## src/rtl/dyt_pkg.sv

```systemverilog
// Shared widths and the writeback-source select for the writeback unit.
// No logic; pure type/constant definitions.
// No backpressure; consumers decide their own flow control.
package dyt_pkg;

  localparam int ADDR_WIDTH = 4;
  localparam int DATA_WIDTH = 32;
  localparam int NUM_WORDS  = 2**ADDR_WIDTH;

  // Which producer owns the write port on a given edge.
  typedef enum logic [1:0] {
    WB_NONE = 2'd0,
    WB_ALU  = 2'd1,
    WB_LSU  = 2'd2
  } wb_src_t;

endpackage

```

## src/rtl/dyt_writeback_unit_if.sv

```systemverilog
// Bundles the ALU/LSU result, load-issue, write-port and read-port signals.
// Wires only, zero latency.
// LSU side uses valid/ready; ALU and issue are push-only.
interface dyt_writeback_unit_if #(
  parameter int AW = dyt_pkg::ADDR_WIDTH,
  parameter int DW = dyt_pkg::DATA_WIDTH
) ();

  logic              alu_valid;
  logic [AW-1:0]     alu_rd;
  logic [DW-1:0]     alu_data;
  logic              lsu_valid;
  logic              lsu_ready;
  logic [AW-1:0]     lsu_rd;
  logic [DW-1:0]     lsu_data;
  logic              iss_ld_valid;
  logic [AW-1:0]     iss_ld_rd;
  logic [2**AW-1:0]  busy;
  logic              err;
  logic              w_en;
  logic [AW-1:0]     w_addr;
  logic [DW-1:0]     w_data;
  logic [AW-1:0]     r_a_addr;
  logic [AW-1:0]     r_b_addr;
  logic [DW-1:0]     r_a_rf_data;
  logic [DW-1:0]     r_b_rf_data;
  logic [DW-1:0]     r_a_data;
  logic [DW-1:0]     r_b_data;

  // Environment side: drives results, issues and read addresses.
  modport master (
    output alu_valid, alu_rd, alu_data,
    output lsu_valid, lsu_rd, lsu_data,
    output iss_ld_valid, iss_ld_rd,
    output r_a_addr, r_b_addr, r_a_rf_data, r_b_rf_data,
    input  lsu_ready, busy, err, w_en, w_addr, w_data, r_a_data, r_b_data
  );

  // Writeback unit side.
  modport slave (
    input  alu_valid, alu_rd, alu_data,
    input  lsu_valid, lsu_rd, lsu_data,
    input  iss_ld_valid, iss_ld_rd,
    input  r_a_addr, r_b_addr, r_a_rf_data, r_b_rf_data,
    output lsu_ready, busy, err, w_en, w_addr, w_data, r_a_data, r_b_data
  );

endinterface

```

## src/rtl/dyt_wb_scoreboard.sv

```systemverilog
// Outstanding-load scoreboard with sticky protocol-error detection.
// busy/err update one edge after the triggering event.
// No backpressure; observes issue, LSU acceptance and ALU traffic only.
module dyt_wb_scoreboard #(
  parameter int ADDR_WIDTH = 4
) (
  input  logic                     clk,
  input  logic                     rst,
  input  logic                     i_iss_vld,
  input  logic [ADDR_WIDTH-1:0]    i_iss_rd,
  input  logic                     i_clr_vld,
  input  logic [ADDR_WIDTH-1:0]    i_clr_rd,
  input  logic                     i_alu_vld,
  input  logic [ADDR_WIDTH-1:0]    i_alu_rd,
  output logic [2**ADDR_WIDTH-1:0] o_busy,
  output logic                     o_err
);

  localparam int NW = 2**ADDR_WIDTH;

  logic [NW-1:0] r_busy;
  logic          r_err;
  logic [NW-1:0] w_set;
  logic [NW-1:0] w_clr;
  logic          w_err_hit;

  // Decode set/clear masks (x0 never tracked) and the three error conditions.
  always_comb begin
    w_set = '0;
    w_clr = '0;
    if (i_iss_vld) w_set[i_iss_rd] = 1'b1;
    if (i_clr_vld) w_clr[i_clr_rd] = 1'b1;
    w_set[0] = 1'b0;
    w_clr[0] = 1'b0;
    w_err_hit = (i_clr_vld && !r_busy[i_clr_rd]) ||
                (i_iss_vld && r_busy[i_iss_rd] && !w_clr[i_iss_rd]) ||
                (i_alu_vld && r_busy[i_alu_rd]);
  end

  // Set is applied after clear so a younger load to the same register wins.
  always_ff @(posedge clk or negedge rst) begin
    if (!rst) begin
      r_busy <= '0;
      r_err  <= 1'b0;
    end else begin
      r_busy <= (r_busy & ~w_clr) | w_set;
      r_err  <= r_err | w_err_hit;
    end
  end

  assign o_busy = r_busy;
  assign o_err  = r_err;

endmodule

```

## src/rtl/dyt_writeback_unit.sv

```systemverilog
// Arbitrates ALU/LSU results onto the register-file write port and bypasses it to reads.
// One cycle from acceptance to w_en; bypass and lsu_ready are combinational.
// ALU has fixed priority; LSU is held off (lsu_ready low) whenever alu_valid is high.
module dyt_writeback_unit #(
  parameter int ADDR_WIDTH = dyt_pkg::ADDR_WIDTH,
  parameter int DATA_WIDTH = dyt_pkg::DATA_WIDTH
) (
  input  logic                 clk,
  input  logic                 rst,
  dyt_writeback_unit_if.slave  bus
);

  import dyt_pkg::*;

  wb_src_t                 w_src;
  logic                    w_lsu_acc;
  logic                    r_w_en;
  logic [ADDR_WIDTH-1:0]   r_w_addr;
  logic [DATA_WIDTH-1:0]   r_w_data;

  assign bus.lsu_ready = rst & ~bus.alu_valid;
  assign w_lsu_acc     = bus.lsu_valid & bus.lsu_ready;

  // Fixed-priority select: ALU first, then an accepted LSU result.
  always_comb begin
    w_src = WB_NONE;
    if (bus.alu_valid)  w_src = WB_ALU;
    else if (w_lsu_acc) w_src = WB_LSU;
  end

  // Single write-stage register; addr/data hold when nothing is taken.
  always_ff @(posedge clk or negedge rst) begin
    if (!rst) begin
      r_w_en   <= 1'b0;
      r_w_addr <= '0;
      r_w_data <= '0;
    end else begin
      case (w_src)
        WB_ALU: begin
          r_w_en   <= (bus.alu_rd != '0);
          r_w_addr <= bus.alu_rd;
          r_w_data <= bus.alu_data;
        end
        WB_LSU: begin
          r_w_en   <= (bus.lsu_rd != '0);
          r_w_addr <= bus.lsu_rd;
          r_w_data <= bus.lsu_data;
        end
        default: r_w_en <= 1'b0;
      endcase
    end
  end

  assign bus.w_en   = r_w_en;
  assign bus.w_addr = r_w_addr;
  assign bus.w_data = r_w_data;

  // The staged write is newer than the register file; x0 always reads the file.
  assign bus.r_a_data = (r_w_en && (r_w_addr == bus.r_a_addr) && (bus.r_a_addr != '0))
                        ? r_w_data : bus.r_a_rf_data;
  assign bus.r_b_data = (r_w_en && (r_w_addr == bus.r_b_addr) && (bus.r_b_addr != '0))
                        ? r_w_data : bus.r_b_rf_data;

  dyt_wb_scoreboard #(
    .ADDR_WIDTH (ADDR_WIDTH)
  ) u_scoreboard (
    .clk       (clk),
    .rst       (rst),
    .i_iss_vld (bus.iss_ld_valid),
    .i_iss_rd  (bus.iss_ld_rd),
    .i_clr_vld (w_lsu_acc),
    .i_clr_rd  (bus.lsu_rd),
    .i_alu_vld (bus.alu_valid),
    .i_alu_rd  (bus.alu_rd),
    .o_busy    (bus.busy),
    .o_err     (bus.err)
  );

endmodule

```

## src/flat_wrapper.sv

```systemverilog
// flat-port wrapper written by rule: the top's interface ports become plain ports
module dyt_writeback_unit_flat import dyt_pkg::*;
#(
  parameter int ADDR_WIDTH = dyt_pkg::ADDR_WIDTH,
  parameter int DATA_WIDTH = dyt_pkg::DATA_WIDTH
)
  (clk, rst, bus_alu_valid, bus_alu_rd, bus_alu_data, bus_lsu_valid, bus_lsu_rd, bus_lsu_data, bus_iss_ld_valid, bus_iss_ld_rd, bus_r_a_addr, bus_r_b_addr, bus_r_a_rf_data, bus_r_b_rf_data, bus_lsu_ready, bus_busy, bus_err, bus_w_en, bus_w_addr, bus_w_data, bus_r_a_data, bus_r_b_data);
  dyt_writeback_unit_if bus_i ();
  input  logic clk;
  input  logic rst;
  input wire logic [$bits(bus_i.alu_valid)-1:0] bus_alu_valid;
  input wire logic [$bits(bus_i.alu_rd)-1:0] bus_alu_rd;
  input wire logic [$bits(bus_i.alu_data)-1:0] bus_alu_data;
  input wire logic [$bits(bus_i.lsu_valid)-1:0] bus_lsu_valid;
  input wire logic [$bits(bus_i.lsu_rd)-1:0] bus_lsu_rd;
  input wire logic [$bits(bus_i.lsu_data)-1:0] bus_lsu_data;
  input wire logic [$bits(bus_i.iss_ld_valid)-1:0] bus_iss_ld_valid;
  input wire logic [$bits(bus_i.iss_ld_rd)-1:0] bus_iss_ld_rd;
  input wire logic [$bits(bus_i.r_a_addr)-1:0] bus_r_a_addr;
  input wire logic [$bits(bus_i.r_b_addr)-1:0] bus_r_b_addr;
  input wire logic [$bits(bus_i.r_a_rf_data)-1:0] bus_r_a_rf_data;
  input wire logic [$bits(bus_i.r_b_rf_data)-1:0] bus_r_b_rf_data;
  output wire logic [$bits(bus_i.lsu_ready)-1:0] bus_lsu_ready;
  output wire logic [$bits(bus_i.busy)-1:0] bus_busy;
  output wire logic [$bits(bus_i.err)-1:0] bus_err;
  output wire logic [$bits(bus_i.w_en)-1:0] bus_w_en;
  output wire logic [$bits(bus_i.w_addr)-1:0] bus_w_addr;
  output wire logic [$bits(bus_i.w_data)-1:0] bus_w_data;
  output wire logic [$bits(bus_i.r_a_data)-1:0] bus_r_a_data;
  output wire logic [$bits(bus_i.r_b_data)-1:0] bus_r_b_data;
  assign bus_i.alu_valid = bus_alu_valid;
  assign bus_i.alu_rd = bus_alu_rd;
  assign bus_i.alu_data = bus_alu_data;
  assign bus_i.lsu_valid = bus_lsu_valid;
  assign bus_i.lsu_rd = bus_lsu_rd;
  assign bus_i.lsu_data = bus_lsu_data;
  assign bus_i.iss_ld_valid = bus_iss_ld_valid;
  assign bus_i.iss_ld_rd = bus_iss_ld_rd;
  assign bus_i.r_a_addr = bus_r_a_addr;
  assign bus_i.r_b_addr = bus_r_b_addr;
  assign bus_i.r_a_rf_data = bus_r_a_rf_data;
  assign bus_i.r_b_rf_data = bus_r_b_rf_data;
  assign bus_lsu_ready = bus_i.lsu_ready;
  assign bus_busy = bus_i.busy;
  assign bus_err = bus_i.err;
  assign bus_w_en = bus_i.w_en;
  assign bus_w_addr = bus_i.w_addr;
  assign bus_w_data = bus_i.w_data;
  assign bus_r_a_data = bus_i.r_a_data;
  assign bus_r_b_data = bus_i.r_b_data;
  dyt_writeback_unit #(.ADDR_WIDTH(ADDR_WIDTH), .DATA_WIDTH(DATA_WIDTH)) u_core (.clk(clk), .rst(rst), .bus(bus_i));
endmodule
```

## config.mk

```make
export PLATFORM = asap7
export DESIGN_NAME = dyt_writeback_unit_flat
export DESIGN_NICKNAME = d
export VERILOG_FILES = /design/src/rtl/dyt_pkg.sv /design/src/rtl/dyt_writeback_unit_if.sv /design/src/rtl/dyt_wb_scoreboard.sv /design/src/rtl/dyt_writeback_unit.sv /design/src/flat_wrapper.sv
export SDC_FILE = /design/constraint.sdc
export NUM_CORES = 1
export LEC_CHECK = 0
export BUFFER_PORTS_ARGS = -buffer_cell BUFx2_ASAP7_75t_R
export CORE_AREA = 2.5 2.5 16.3 16.5
export CORNER = BC
export DETAILED_ROUTE_END_ITERATION = 7
export DIE_AREA = 0 0 18.8 19
export GPL_ROUTABILITY_DRIVEN = 0
export PLACE_DENSITY = 0.62
export SLEW_MARGIN = 15
export SYNTH_ARGS = -nofsm -noshare
export SYNTH_HDL_FRONTEND = slang
export SYNTH_SLANG_ARGS = --single-unit
```

## constraint.sdc

```tcl
# times in ps, capacitances in fF
create_clock -name clk -period 640 [get_ports clk]
set_clock_uncertainty 5 [all_clocks]
set_input_delay 64 -clock clk [delete_from_list [all_inputs] [get_ports clk]]
set_output_delay 64 -clock clk [all_outputs]
set_load 5 [all_outputs]
```

### Word level (Yosys, flattened, before mapping)

Index checks and enable logic that the tools add are counted.

* word-level logic and storage cells: 61
* latch bits: 0
* input bits: 153
* output and inout port bits: 119
* memories: 0
* bits in writable memories: 0
* memory bits (read-only): 0
* flip-flop bits (word level): 54

* reductions and logical operators: 19
* divide/modulo/power cells: 0
* bitwise logic cells: 7
* equality and inequality tests: 4
* order comparisons: 5
* $add $sub $neg: 0
* muxes and demuxes: 21
* multipliers: 0
* shifts and indexed selects: 0

Operators by type and width (count)
* 32-bit 2-to-1 mux: 2
* 32-bit case mux with 2 select lines: 1
* 16-bit 2-to-1 mux: 2
* 16-bit bitwise AND: 1
* 1-bit binary-select mux with 4-bit select: 4
* 16-bit inverter: 1
* 16-bit OR: 1
* 4-bit nonzero test: 4
* 4-bit by 5-bit less-than comparator with 1-bit output (second input constant): 3
* 1-bit logical AND: 10
* 1-bit demux with 4-bit select: 2
* 4-bit == test: 2
* 4-bit by 1-bit greater-or-equal comparator with 1-bit output (second input constant): 2
* 4-bit case mux with 2 select lines: 1
* 1-bit 2-to-1 mux: 6
* 2-bit 2-to-1 mux: 2
* 1-bit bitwise AND: 2
* 2-bit by 1-bit == test with 1-bit output (second input constant): 1
* 2-bit == test (second input constant): 1
* 1-bit logical NOT: 2
* 1-bit logical OR: 2
* 1-bit case mux with 2 select lines: 1
* 2-bit nonzero test: 1
* 1-bit inverter: 1
* 1-bit OR: 1

### Logic depth before layout (Yosys ltp)

Gate-level depths: netlist of run 1.

* depth after elaboration: 12
* mapped depth: 8
* depth with buffers taken out: 6

### Cells and area by module

A second synthesis of run 1 with hierarchy kept.

* cell total of the unflattened synthesis: 514
* area, all modules: 63.671 um^2

By module, submodules not included
* dyt_writeback_unit: cells an instance 332, area an instance 42.763 um^2, times used 1, sequential area each 14.026 um^2
* dyt_wb_scoreboard: cells an instance 182, area an instance 20.908 um^2, times used 1, sequential area each 6.065 um^2

### Worst setup path before layout of run 1

Ideal clock, no wire load.

* kind: register to output
* start: register u_core.r_w_addr[2], in the netlist u_core.bus.w_addr[2]
* end: output port bus_r_a_data[0]
* slack: 371.9 ps
* data arrival time: 199.1 ps
* stages on the path, launching flop included: 9
* buffers on the path: 2
* required time: 571.0 ps
* cell sequence: DFFASRHQNx1 AND3x1 OR3x1 OA21x2 OR5x1 BUFx6f BUFx12f NOR2x1 AO21x2

* word-level cells in the longest chain between the ends: 4

Ends and longest elaborated chain
* start, declared: line dyt_writeback_unit.sv:18 `logic [ADDR_WIDTH-1:0] r_w_addr;`
* start signal, assigned: line dyt_writeback_unit.sv:41 `r_w_addr <= bus.alu_rd;`
* start signal, assigned: line dyt_writeback_unit.sv:46 `r_w_addr <= bus.lsu_rd;`
* 4-bit == test: line dyt_writeback_unit.sv:59 `assign bus.r_a_data = (r_w_en && (r_w_addr == bus.r_a_addr) && (bus.r_a_addr != '0))`
* 1-bit logical AND (2 in a row): line dyt_writeback_unit.sv:59
* 32-bit 2-to-1 mux: line dyt_writeback_unit.sv:60 `? r_w_data : bus.r_a_rf_data;`
* end, declared: line flat_wrapper.sv:29 `output wire logic [$bits(bus_i.r_a_data)-1:0] bus_r_a_data;`

Every way passes these cells.

### Worst setup path after layout of run 1

* start: register u_core.r_w_addr[2], in the netlist u_core.bus.w_addr[2]
* end: output port bus_r_b_data[29]

* word-level cells in the longest chain between the ends: 4

Ends and longest elaborated chain
* 4-bit == test: line dyt_writeback_unit.sv:61 `assign bus.r_b_data = (r_w_en && (r_w_addr == bus.r_b_addr) && (bus.r_b_addr != '0))`
* 1-bit logical AND (2 in a row): line dyt_writeback_unit.sv:61
* 32-bit 2-to-1 mux: line dyt_writeback_unit.sv:62 `? r_w_data : bus.r_b_rf_data;`
* end, declared: line flat_wrapper.sv:30 `output wire logic [$bits(bus_i.r_b_data)-1:0] bus_r_b_data;`

Every way passes these cells.

==> metrics.md, run 1 <==
| Metric | Value |
|---|---|
| Outcome | `finished clean` |
| CP delay by family, top | `simple AND/OR/NAND/NOR gates` |
| Post-synth top area cell | `DFFASRHQNx1` |
| Max transition margin | `33.3%` |
| RSZ-0062 raised after global routing | `no` |
| Hold crit path type | `input pin to flip-flop` |
| Post-synthesis compound-gate area fraction | `30.5%` |
| Initial core utilization | `roughly a third` |
| Gate Count Post-Synth | `between 500 and 600` |
| First-pass GRT wire length | `3.42 mm` |
| Worst setup EP type | `primary output` |
| PD cells | `a little under 5000 nW/µm²` |
| Ys flop type | `DFFASRHQNx1` |
| Setup violators final | `0` |
| Setup TNS | `0 ps` |
| Worst skew pair latency | `approximately 45 ps` |
| Post-CTS sizing | `0` |
| Antenna viol nets, final | `0` |
| Clock share of power | `17.1%` |
| Gr usage total | `about 7.7%` |
| Net Sw Frac | `a little over two fifths` |
| CP max stage delay | `80 ps` |
| Placeable core area | `between 150 and 200 µm²` |
| Synthesized area per cell | `approximately 0.13 µm²` |
| Area growth from synthesis to layout | `34.4%` |
| Diode count | `0` |
| Port bufs | `between 200 and 300` |
| Largest cells by area after synthesis | `DFFASRHQNx1 (32%), NOR2x1 (15%), AO21x2 (9.7%)` |
| Via count | `approximately 5900` |
| Minimum clock period | `roughly 430 ps` |
| Area share of fa/ha/maj cells after synthesis | `0%` |
| Critical path data arrival time | `360 ps` |
| Final #Nets | `around 950` |
| Total wire length | `~2.4 mm` |
| Via density | `approximately 6.5` |
| Final Hold Vio Count | `0` |
| Yosys warns | `1` |
| Critical path, cell by cell | `AND3x1 > OR3x1 > OA21x2 > OR5x2 > BUFx3 > NOR2x1 > AO21x2 > BUFx2` |
| Initial DRC count | `214` |
| VDD IR-drop max | `around 0.0013 V` |
| Post-synth top cells | `NOR2x1 (105), INVx1 (67), AO21x2 (60)` |
| Gr ovfl total | `0` |
| Final max-slew violation count | `0` |
| Wire per inst | `around 2.7 µm` |
| Cell Area, Placed | `83.9 µm²` |
| Clk buf depth | `2` |
| Critical path startpoint category | `flip-flop` |
| Worst-Margin Slew | `between 200 and 250 ps` |
| Fraction of layout cells with a size suffix above 1 | `slightly below 50%` |
| Lkg Pwr | `about 40 nW` |
| Count of cell types in the netlist | `31` |
| Mapped cell area | `approximately 63 µm²` |
| Non-Filler Instances | `around 900` |
| Die height | `between 15 and 20 µm` |
| #FFs+latches synth | `53` |
| Seq/Total Area, Yosys | `between 30% and 40%` |
| Largest family of logic cells by synthesized area | `compound AO/OA/AOI/OAI gates` |
| # Post-CTS Setup Buffers | `0` |
| CP Buf/Inv Count | `2` |
| I/O pin count | `about 270` |
| Die width | `18.8 µm` |
| Worst path slowest cell | `OR5x2` |
| # H-tree levels | `2` |
| Simple logic cell fraction of the synthesized area | `between 20% and 30%` |
| Standard-cell rows | `51` |
| Switching power | `about 180 µW` |
| Vias in the first global route | `around 5200` |
| Cell-internal power | `about 240 µW` |
| Count leader, synth | `NOR2x1` |
| Final worst slack | `211 ps` |
| Peak fanout along the critical path | `slightly above 50` |
| Detailed placement HPWL | `roughly 2.0 mm` |
| Cell area after layout | `between 80 and 90 µm²` |
| Critical path type | `flip-flop to primary output` |
| XOR/XNOR Fraction of Synth Area | `under 10%` |
| Fin crit share | `67.1%` |
| Largest net degree at the start of global routing | `57` |
| Yosys top cell area share | `approximately a third` |
| Place WS | `between 200 and 300 ps` |
| Data required time of the critical path | `about 570 ps` |
| Clock Sinks | `53` |
| FFs w/ async S/R, synth | `100%` |
| DRC | `0` |
| TritonCTS clock tree | `done` |
| CTS Root Cell | `BUFx4` |
| Max Fclk | `approximately 2300 MHz` |
| # placed instances | `between 800 and 900` |
| Clock-pin slew of the registers on the worst-case setup and hold paths | `roughly 22 ps` |
| Max_cap viols | `0` |
| Hold bufs inserted after CTS | `0` |
| CTS buffer count | `5` |
| Gate power share | `between 40% and 50%` |
| Sequential share of power | `around a third` |
| Tot Pwr | `about 420 µW` |
| Router iterations before antenna repair | `4` |
| Die ar. | `357 µm²` |
flip-flops by register name, indices dropped and copies added, names as in the netlist:
| name | count |
|---|---|
| u_core.bus.w_data | 32 |
| u_core.u_scoreboard.o_busy | 15 |
| u_core.bus.w_addr | 4 |
| u_core.bus.w_en | 1 |
| u_core.u_scoreboard.o_err | 1 |
stage by stage:
step | util (%) | hold slack (ps)
after CTS | 44.9 | 25.0
final | 44.9 | 26.9
after detailed placement | 44.4 | 41.7
after global placement | 44.4 | 41.2
after global routing | 44.9 | 23.0
after floorplan | - | 40.3
layout by cell type (no fill, tap or decap), drive strengths merged, types with 2 or more instances in the layout:
| cell | instances |
|---|---|
| OA211 | 22 |
| AO221 | 36 |
| AOI21 | 9 |
| TIEHI | 53 |
| XNOR2 | 8 |
| AO32 | 7 |
| AO21 | 80 |
| OAI21 | 7 |
| INV | 71 |
| BUF | 280 |
| OA21 | 3 |
| OR3 | 9 |
| NAND2 | 28 |
| AND3 | 9 |
| OR5 | 2 |
| NOR2 | 105 |
| AND2 | 9 |
| OR4 | 4 |
| DFFASRHQN | 53 |
cells by family (layout without fill, tap and decap cells):
family,Yosys count,in the layout
compound gates,167,167
simple gates,167,167
xor+xnor,8,8
buf+inv,106,351
other cells,2,54
flops,53,53
path summary, 6_finish.rpt:
| kind | start | end | slack (ps) | cells after the start |
|---|---|---|---|---|
| max in group asynchronous | rst | u_core.u_scoreboard.o_busy[3] | 550 | 2 |
| worst max register to register | u_core.u_scoreboard.o_busy[9] | u_core.u_scoreboard.o_err | 456 | 6 |
| worst min register to register | u_core.u_scoreboard.o_busy[2] | u_core.u_scoreboard.o_busy[2] | 42 | 2 |
| min in group asynchronous | rst | u_core.u_scoreboard.o_busy[8] | 35 | 2 |
| worst min-delay path | bus_lsu_data[0] | u_core.bus.w_data[0] | 27 | 2 |
| worst max-delay path | u_core.bus.w_addr[2] | bus_r_b_data[29] | 211 | 8 |
worst reg2reg max path: cells and delay by family, from the launching register on:
| family | cells | stage delay (ps) |
|---|---|---|
| AND/OR/NAND/NOR | 2 | 30 |
| AO/OA/AOI/OAI | 4 | 87 |
| flip-flops | 1 | 62 |
power groups by stage:
stage               sequential (mW)  combinational [mW]  clock (mW)
floorplan                     0.146               0.139           0
global placement              0.150               0.202           0
detailed placement            0.150               0.202           0
CTS                           0.147               0.202      0.0739
global route                  0.149               0.209      0.0776
finish                        0.147               0.201      0.0718
per-layer routing:
layer  routed length (µm)  part of all wire, %  global-route usage [%]  vias to the layer above
M1                      -                    -                       -                     2248
M2                    814                   34                    15.9                     2994
M3                    957                   39                    13.2                      526
M4                    447                   18                    5.47                      133
M5                    209                  8.6                    3.98                        0
M6                      0                    0                       0                        0
M7                      0                    0                       0                        -
area by class of cell:
cell class	count	area (µm²)
Multi-Input combinational cell	342	35.3
Tap cell	102	2.97
Timing Repair Buffer	274	20.0
Tie cell	54	2.36
Sequential cell	53	20.1
Clock inverter	2	0.146
Fill cell	1034	104
Clock buffer	6	0.744
Inverter	69	3.09
(Power assumes the default switching activity.)
==> inputs of run 2 (changes only) <==
Settings changed: ABC_AREA from default to 1, CORE_AREA 2.5 2.5 16.3 16.5 to 2.5 2.5 16.5 16.7, DIE_AREA 0 0 18.8 19 to 0 0 19 19.2.
Clock period 640 ps to 410 ps, I/O delays scaled along.
==> metrics.md, run 2 <==
| Metric | Value |
|---|---|
| Final Hold Vio Count | `0 (unchanged)` |
| #FFs+latches synth | `53 (unchanged)` |
| Peak fanout along the critical path | `43 (-16%)` |
| Worst path slowest cell | `DFFASRHQNx1` |
| Lkg Pwr | `44.3 nW (+10%)` |
| Wire per inst | `2.75 µm (+2.1%)` |
| Worst-Margin Slew | `142 ps (-71.8 ps)` |
| RSZ-0062 raised after global routing | `no` |
| Ys flop type | `DFFASRHQNx1` |
| Via count | `6357 (+7.7%)` |
| Filler instances | `1110 (+7.4%)` |
| Most frequent cells in the layout | `BUFx2 (270), INVx1 (71), NAND2x1 (67), OAI21x1 (60)` |
| Minimum clock period | `between 300 and 400 ps` |
| Max Fclk | `~2900 MHz` |
| Area occupied by multi-input gates | `39.2 µm² (+11%)` |
| Top routing layer in use | `M5` |
| Placeable core area | `192 µm² (+1.6%)` |
| Worst setup EP type | `primary output` |
| Standard-cell rows | `51 (unchanged)` |
| Port bufs | `270 (unchanged)` |
| # placed instances | `937 (+4.8%)` |
| DR WL M4 | `436 µm (-2.5%)` |
| M3 wire length | `1.02 mm (+6.3%)` |
| Critical path data arrival time | `302 ps (-59 ps)` |
| Post-CTS sizing | `0 (unchanged)` |
| Outcome | `finished clean` |
| Yosys top cell area share | `30.6% (-1.2 points)` |
| Mapped cell area | `65.6 µm² (+4.0%)` |
| Seq/Total Area, Yosys | `30.6% (-1.2 points)` |
| Die width | `19 µm (+1.1%)` |
| CTS Root Cell | `BUFx4` |
| Post-synthesis compound-gate area fraction | `33.2% (+2.7 points)` |
| Gate Count Post-Synth | `538 (+7.0%)` |
| Critical path type | `flip-flop to primary output` |
| Fin crit share | `between 80 and 90%` |
| CP max stage delay | `56 ps (-24 ps)` |
| Hold crit path type | `input pin to flip-flop` |
| Place WS | `130 ps (-134 ps)` |
| XOR/XNOR Fraction of Synth Area | `1.22% (-0.81 points)` |
| Post-synth top cells | `INVx1 (71), NAND2x1 (67), OAI21x1 (60)` |
| Vias in the first global route | `5582 (+6.5%)` |
| CP delay by family, top | `simple AND/OR/NAND/NOR gates` |
| Simple logic cell fraction of the synthesized area | `25.3% (+1.9 points)` |
| Die ar. | `365 µm² (+2.1%)` |
| Router iterations before antenna repair | `4 (unchanged)` |
| Reg area | `20.1 µm² (unchanged)` |
| Final worst slack | `62.5 ps (-148 ps)` |
| Max_cap viols | `0 (unchanged)` |
| Diode count | `0 (unchanged)` |
| Synthesized area per cell | `0.122 µm² (-2.7%)` |
| Initial DRC count | `110 (-49%)` |
| Data required time of the critical path | `364 ps (-207 ps)` |
| Worst skew pair latency | `45 ps (about the same)` |
| # H-tree levels | `2 (unchanged)` |
| M2 WL | `975 µm (+20%)` |
| Non-Filler Instances | `945 (+4.8%)` |
| Final max-slew violation count | `0 (unchanged)` |
| DRC | `0 (unchanged)` |
| Detailed placement HPWL | `2.16 mm (+5.9%)` |
| Largest family of logic cells by synthesized area | `compound AO/OA/AOI/OAI gates` |
| Count of cell types in the netlist | `30 (-3.2%)` |
| Most common cell after layout, fill and taps aside | `BUFx2` |
| Final #Nets | `995 (+4.5%)` |
| Hold bufs inserted after CTS | `0 (unchanged)` |
| VDD IR-drop max | `0.00275 V (+110%)` |
| Max transition margin | `55.8% (+22 points)` |
| # Post-CTS Setup Buffers | `0 (unchanged)` |
| Area growth from synthesis to layout | `36.7%` |
| CTS buffer count | `5 (unchanged)` |
| Setup TNS | `0 ps (unchanged)` |
| Via density | `6.73 (+2.8%)` |
| Setup violators final | `0 (unchanged)` |
| First-pass GRT wire length | `3.70 mm (+8.3%)` |
| Total wire length | `2.60 mm (+7.0%)` |
| Gr ovfl total | `0 (unchanged)` |
| Largest cells by area after synthesis | `DFFASRHQNx1 (31%), OAI21x1 (11%), NAND2x1 (8.9%)` |
| Yosys warns | `1 (unchanged)` |
| Max reg flops | `32 (unchanged)` |
| Post-synth top area cell | `DFFASRHQNx1` |
| I/O pin count | `272 (unchanged)` |
| Tot Pwr | `715 µW (+71%)` |
| Critical path startpoint category | `flip-flop` |
| Clock Sinks | `53 (unchanged)` |
| Final Util | `46.7% (+1.9 points)` |
| Area share of fa/ha/maj cells after synthesis | `0% (unchanged)` |
| Gr usage total | `8.22% (+0.48 points)` |
| Largest net degree at the start of global routing | `55 (-3.5%)` |
| Antenna viol nets, final | `0 (unchanged)` |
| Fraction of layout cells with a size suffix above 1 | `42.8% (-5.9 points)` |
| CP Buf/Inv Count | `2 (unchanged)` |
| Clock-pin slew of the registers on the worst-case setup and hold paths | `22 ps (about the same)` |
| Initial core utilization | `34.2% (+0.81 points)` |
| FFs w/ async S/R, synth | `100% (unchanged)` |
| PD cells | `7980 nW/µm² (+61%)` |
| TritonCTS clock tree | `done` |
| Count leader, synth | `INVx1` |
| Clk buf depth | `2 (unchanged)` |
| Die height | `19.2 µm (+1.1%)` |
| Critical path, cell by cell | `XOR2x2 > AND5x1 > NAND2x2 > BUFx6f > NAND2x1 > OAI21x1 > BUFx2` |
-- run 2: cell types whose count changed in the layout (fill, tap and decap cells not counted), sizes merged, moves of 13 or more --
| cell | before | now |
|---|---|---|
| OAI21 | 7 | 60 |
| OR2 | 1 | 14 |
| NOR2 | 105 | 53 |
| OA211 | 22 | 0 |
| AO21 | 80 | 36 |
| AND2 | 9 | 39 |
| NAND2 | 28 | 69 |
-- run 2: worst reg2reg max path: stages (launching register included) --
cell         delay (ps)
DFFASRHQNx1          48
INVx1                19
AND3x1               22
NOR2x1                9
AOI21x1              11
OAI21x1              10
AOI21x1              10
NOR2x1               10
NAND2x1              10
-- run 2: path summary, 6_finish.rpt --
path                                               start                             to  slack (ps)  depth (start not counted)
max                                 u_core.bus.w_addr[3]               bus_r_b_data[17]          62                          7
min                                     bus_lsu_data[21]          u_core.bus.w_data[21]           5                          2
max reg2reg                u_core.u_scoreboard.o_busy[1]      u_core.u_scoreboard.o_err         245                          8
min reg2reg                    u_core.u_scoreboard.o_err      u_core.u_scoreboard.o_err          46                          3
max in group asynchronous                            rst          u_core.bus.w_data[12]         338                          2
min in group asynchronous                            rst  u_core.u_scoreboard.o_busy[5]          23                          2
-- run 2: report_power, final --
| group | leakage [nW] | switching (mW) | total [mW] | internal [mW] |
|---|---|---|---|---|
| registers | 6.31 | 0.0249 | 0.222 | 0.198 |
| clock network | 0.913 | 0.0645 | 0.132 | 0.0678 |
| logic | 37.1 | 0.224 | 0.360 | 0.137 |
| total | 44.3 | 0.313 | 0.715 | 0.402 |
-- run 2: kinds of logic (layout without fill, tap and decap cells) --
kind of cell,Yosys count,count (layout)
xor+xnor,5,5
compound gates,185,185
buf+inv,108,361
simple gates,185,185
other cells,2,54
flops,53,53
-- run 2: metrics by stage --
| stage | instance area (µm²) | hold WS [ps] |
|---|---|---|
| after floorplan | 67.9 | 19.1 |
| after global placement | 88.5 | 45.6 |
| after detailed placement | 88.5 | 45.6 |
| after CTS | 89.6 | 3.27 |
| after global routing | 89.6 | 1.38 |
| final | 89.6 | 4.73 |
-- run 2: final cells by class --
cell class	count	share of cell area (%)
repair buffers	278	22.9
tie cells	54	2.64
flip-flops and latches	53	22.4
clock buffers	8	1.22
well taps	102	3.32
multi-input cells	375	43.7
inverters	75	3.74
-- run 2: layer usage --
layer / vias to the layer above / track usage, %
M1: 2371 / -
M2: 3402 / 18.0
M3: 474 / 13.9
M4: 110 / 5.86
M5: 0 / 2.92
M6: 0 / 0
M7: - / 0
==> inputs of run 3 (changes only) <==
Settings changed: ABC_AREA 1 to 0, CORE_AREA 2.5 2.5 16.5 16.7 to 2.5 2.5 16.3 16.5, DIE_AREA 0 0 19 19.2 to 0 0 18.8 19, PLACE_DENSITY 0.62 to 0.64.
Clock period 410 ps to 300 ps, I/O delays scaled along.
==> metrics.md, run 3 (synthesis results as in run 1) <==
| Metric | Value |
|---|---|
| M3 wire length | `1.03 mm (+1.3%)` |
| Wire per inst | `2.60 µm (-5.5%)` |
| Worst skew pair latency | `46 ps (about the same)` |
| Data required time of the critical path | `265 ps (-99 ps)` |
| Max Fclk | `between 3000 and 4000 MHz` |
| DR WL M4 | `463 µm (+6.2%)` |
| Clock-pin slew of the registers on the worst-case setup and hold paths | `23 ps (about the same)` |
| RR Startpoint | `u_core.u_scoreboard.o_busy[5]` |
| Final Util | `49.3% (+2.6 points)` |
| DRC | `0 (unchanged)` |
| CP max stage delay | `47 ps (-9 ps)` |
| CP delay by family, top | `simple AND/OR/NAND/NOR gates` |
| I/O pin count | `272 (unchanged)` |
| Origin of the worst setup path | `u_core.bus.w_addr[2]` |
| Clock Sinks | `53 (unchanged)` |
| Worst setup path end | `bus_r_b_data[2]` |
| Clock share of power | `15.8% (-2.7 points)` |
| Minimum clock period | `between 200 and 300 ps` |
| CTS buffer count | `5 (unchanged)` |
| VDD IR-drop max | `0.00326 V (+18%)` |
| # placed instances | `904 (-3.5%)` |
| Clk buf depth | `2 (unchanged)` |
| Gr ovfl total | `0 (unchanged)` |
| Initial core utilization | `33.4% (-0.81 points)` |
| Placeable core area | `189 µm² (-1.6%)` |
| Worst setup EP type | `primary output` |
| Sequential share of power | `33.0% (+1.9 points)` |
| Die ar. | `357 µm² (-2.1%)` |
| Critical path startpoint category | `flip-flop` |
| Via count | `6396 (+0.61%)` |
| Critical path type | `flip-flop to primary output` |
| Most frequent cells in the layout | `BUFx2 (313), NOR2x1 (105), INVx1 (67), AO21x2 (60)` |
| Net Sw Frac | `41.7% (-2.1 points)` |
| Critical path depth | `8 (+1)` |
| Peak fanout along the critical path | `21 (-51%)` |
| M2 WL | `865 µm (-11%)` |
| Switching power | `392 µW (+25%)` |
| Reg2Reg Depth | `6 (-2)` |
| Antenna viol nets, final | `0 (unchanged)` |
| Port bufs | `270 (unchanged)` |
| Non-Filler Instances | `989 (+4.7%)` |
| Setup TNS | `0 ps (unchanged)` |
| CTS Root Cell | `BUFx4` |
| Die width | `18.8 µm (-1.1%)` |
| Gate power share | `51.2% (+0.8 points)` |
| TritonCTS clock tree | `done` |
| Most common cell after layout, fill and taps aside | `BUFx2` |
| Final max-slew violation count | `0 (unchanged)` |
| Reg2reg setup slack | `116 ps (-130 ps)` |
| Final Hold Vio Count | `0 (unchanged)` |
| Setup violators final | `0 (unchanged)` |
| Min Hold Slack | `0.265 ps (-4.47 ps)` |
| Outcome | `finished clean` |
| Final #Nets | `1039 (+4.4%)` |
| Standard-cell rows | `51 (unchanged)` |
| # H-tree levels | `2 (unchanged)` |
| Total wire length | `2.57 mm (-1.1%)` |
| Worst path slowest cell | `OR5x2` |
| Vias in the first global route | `5644 (+1.1%)` |
| PD cells | `10100 nW/µm² (+26%)` |
| Die height | `19 µm (-1.0%)` |
| Max transition margin | `72.6% (+17 points)` |
| First-pass GRT wire length | `3.58 mm (-3.2%)` |
| Max_cap viols | `0 (unchanged)` |
| Worst R2R End | `u_core.u_scoreboard.o_err` |
| Largest net degree at the start of global routing | `43 (-22%)` |
| Cell-internal power | `546 µW (+36%)` |
| Worst-Margin Slew | `87.8 ps (-53.8 ps)` |
| Max reg flops | `32 (unchanged)` |
| Critical path, cell by cell | `AND3x1 > OR3x1 > OA21x2 > OR5x2 > BUFx12f > NOR2x1 > AO21x1 > BUFx3` |
| Lkg Pwr | `47.8 nW (+7.8%)` |
| RSZ-0062 raised after global routing | `yes` |
| Diode count | `0 (unchanged)` |
| Fraction of layout cells with a size suffix above 1 | `53.7% (+11 points)` |
| Hold crit path type | `input pin to async pin` |
| Initial DRC count | `222 (+100%)` |
| Area growth from synthesis to layout | `47.6%` |
| Gr usage total | `8.07% (-0.15 points)` |
| Critical path data arrival time | `263 ps (-39 ps)` |
| Fin crit share | `~99%` |
| Detailed placement HPWL | `2.06 mm (-4.7%)` |
| CP Buf/Inv Count | `2 (unchanged)` |
| Router iterations before antenna repair | `5 (+1)` |
| Via density | `6.47 (-3.9%)` |
run 3: cell types whose count changed in the layout (fill, tap and decap cells not counted), sizes merged, moves of 13 or more:
| cell | delta |
|---|---|
| NOR2 | +52 |
| OA211 | +22 |
| AND2 | -30 |
| OR2 | -13 |
| AO21 | +44 |
| BUF | +81 |
| OAI21 | -53 |
| NAND2 | -41 |
run 3: power by group through the flow:
stage	Combinational (mW)	Sequential, mW	Clock (mW)
finish	0.480	0.310	0.148
global route	0.499	0.312	0.160
CTS	0.470	0.310	0.152
detailed placement	0.435	0.317	0
global placement	0.435	0.317	0
floorplan	0.297	0.311	0
run 3: what timing repair did:
item	in CTS	in global routing
gates cloned	2	1
gates resized for setup	3	62
endpoints found under the setup margin	47	56
setup buffers	2	1
pin swaps	1	2
hold buffers	71	0
hold endpoints to repair	56	0
run 3: worst min path at each step:
stage                          start                        endpoint  cells past startpoint
floorplan                        rst            u_core.bus.w_addr[0]                      0
global placement                 rst  u_core.u_scoreboard.o_busy[12]                      1
detailed placement               rst  u_core.u_scoreboard.o_busy[12]                      1
CTS                 bus_iss_ld_rd[3]  u_core.u_scoreboard.o_busy[14]                      3
global route        bus_iss_ld_valid   u_core.u_scoreboard.o_busy[4]                      2
finish                           rst       u_core.u_scoreboard.o_err                      2
run 3: final cells by class:
type	instances	area [µm²]
fillers	1061	95.8
multi-input cells	343	35.4
repair buffers	360	28.3
flip-flops and latches	53	20.1
inverters	69	3.09
well taps	102	2.97
tie cells	54	2.36
clock buffers	7	0.758
clock inverters	1	0.0729
run 3: metrics by stage:
step,worst slack [ps],power (mW),area (µm²)
finish,2.50,0.938,93.1
global route,-6.07,0.971,93.1
CTS,0.532,0.931,91.4
detailed placement,41.4,0.752,84.9
global placement,42.1,0.752,84.9
floorplan,65.9,0.608,65.3
run 3: routing by layer:
metal  part of all wire [%]  GRT usage (%)  vias up
M7                        0              0        -
M6                        0              0        0
M5                      8.2           3.94        0
M4                       18           5.32      130
M3                       40           13.9      544
M2                       34           16.9     3296
M1                        -              -     2426
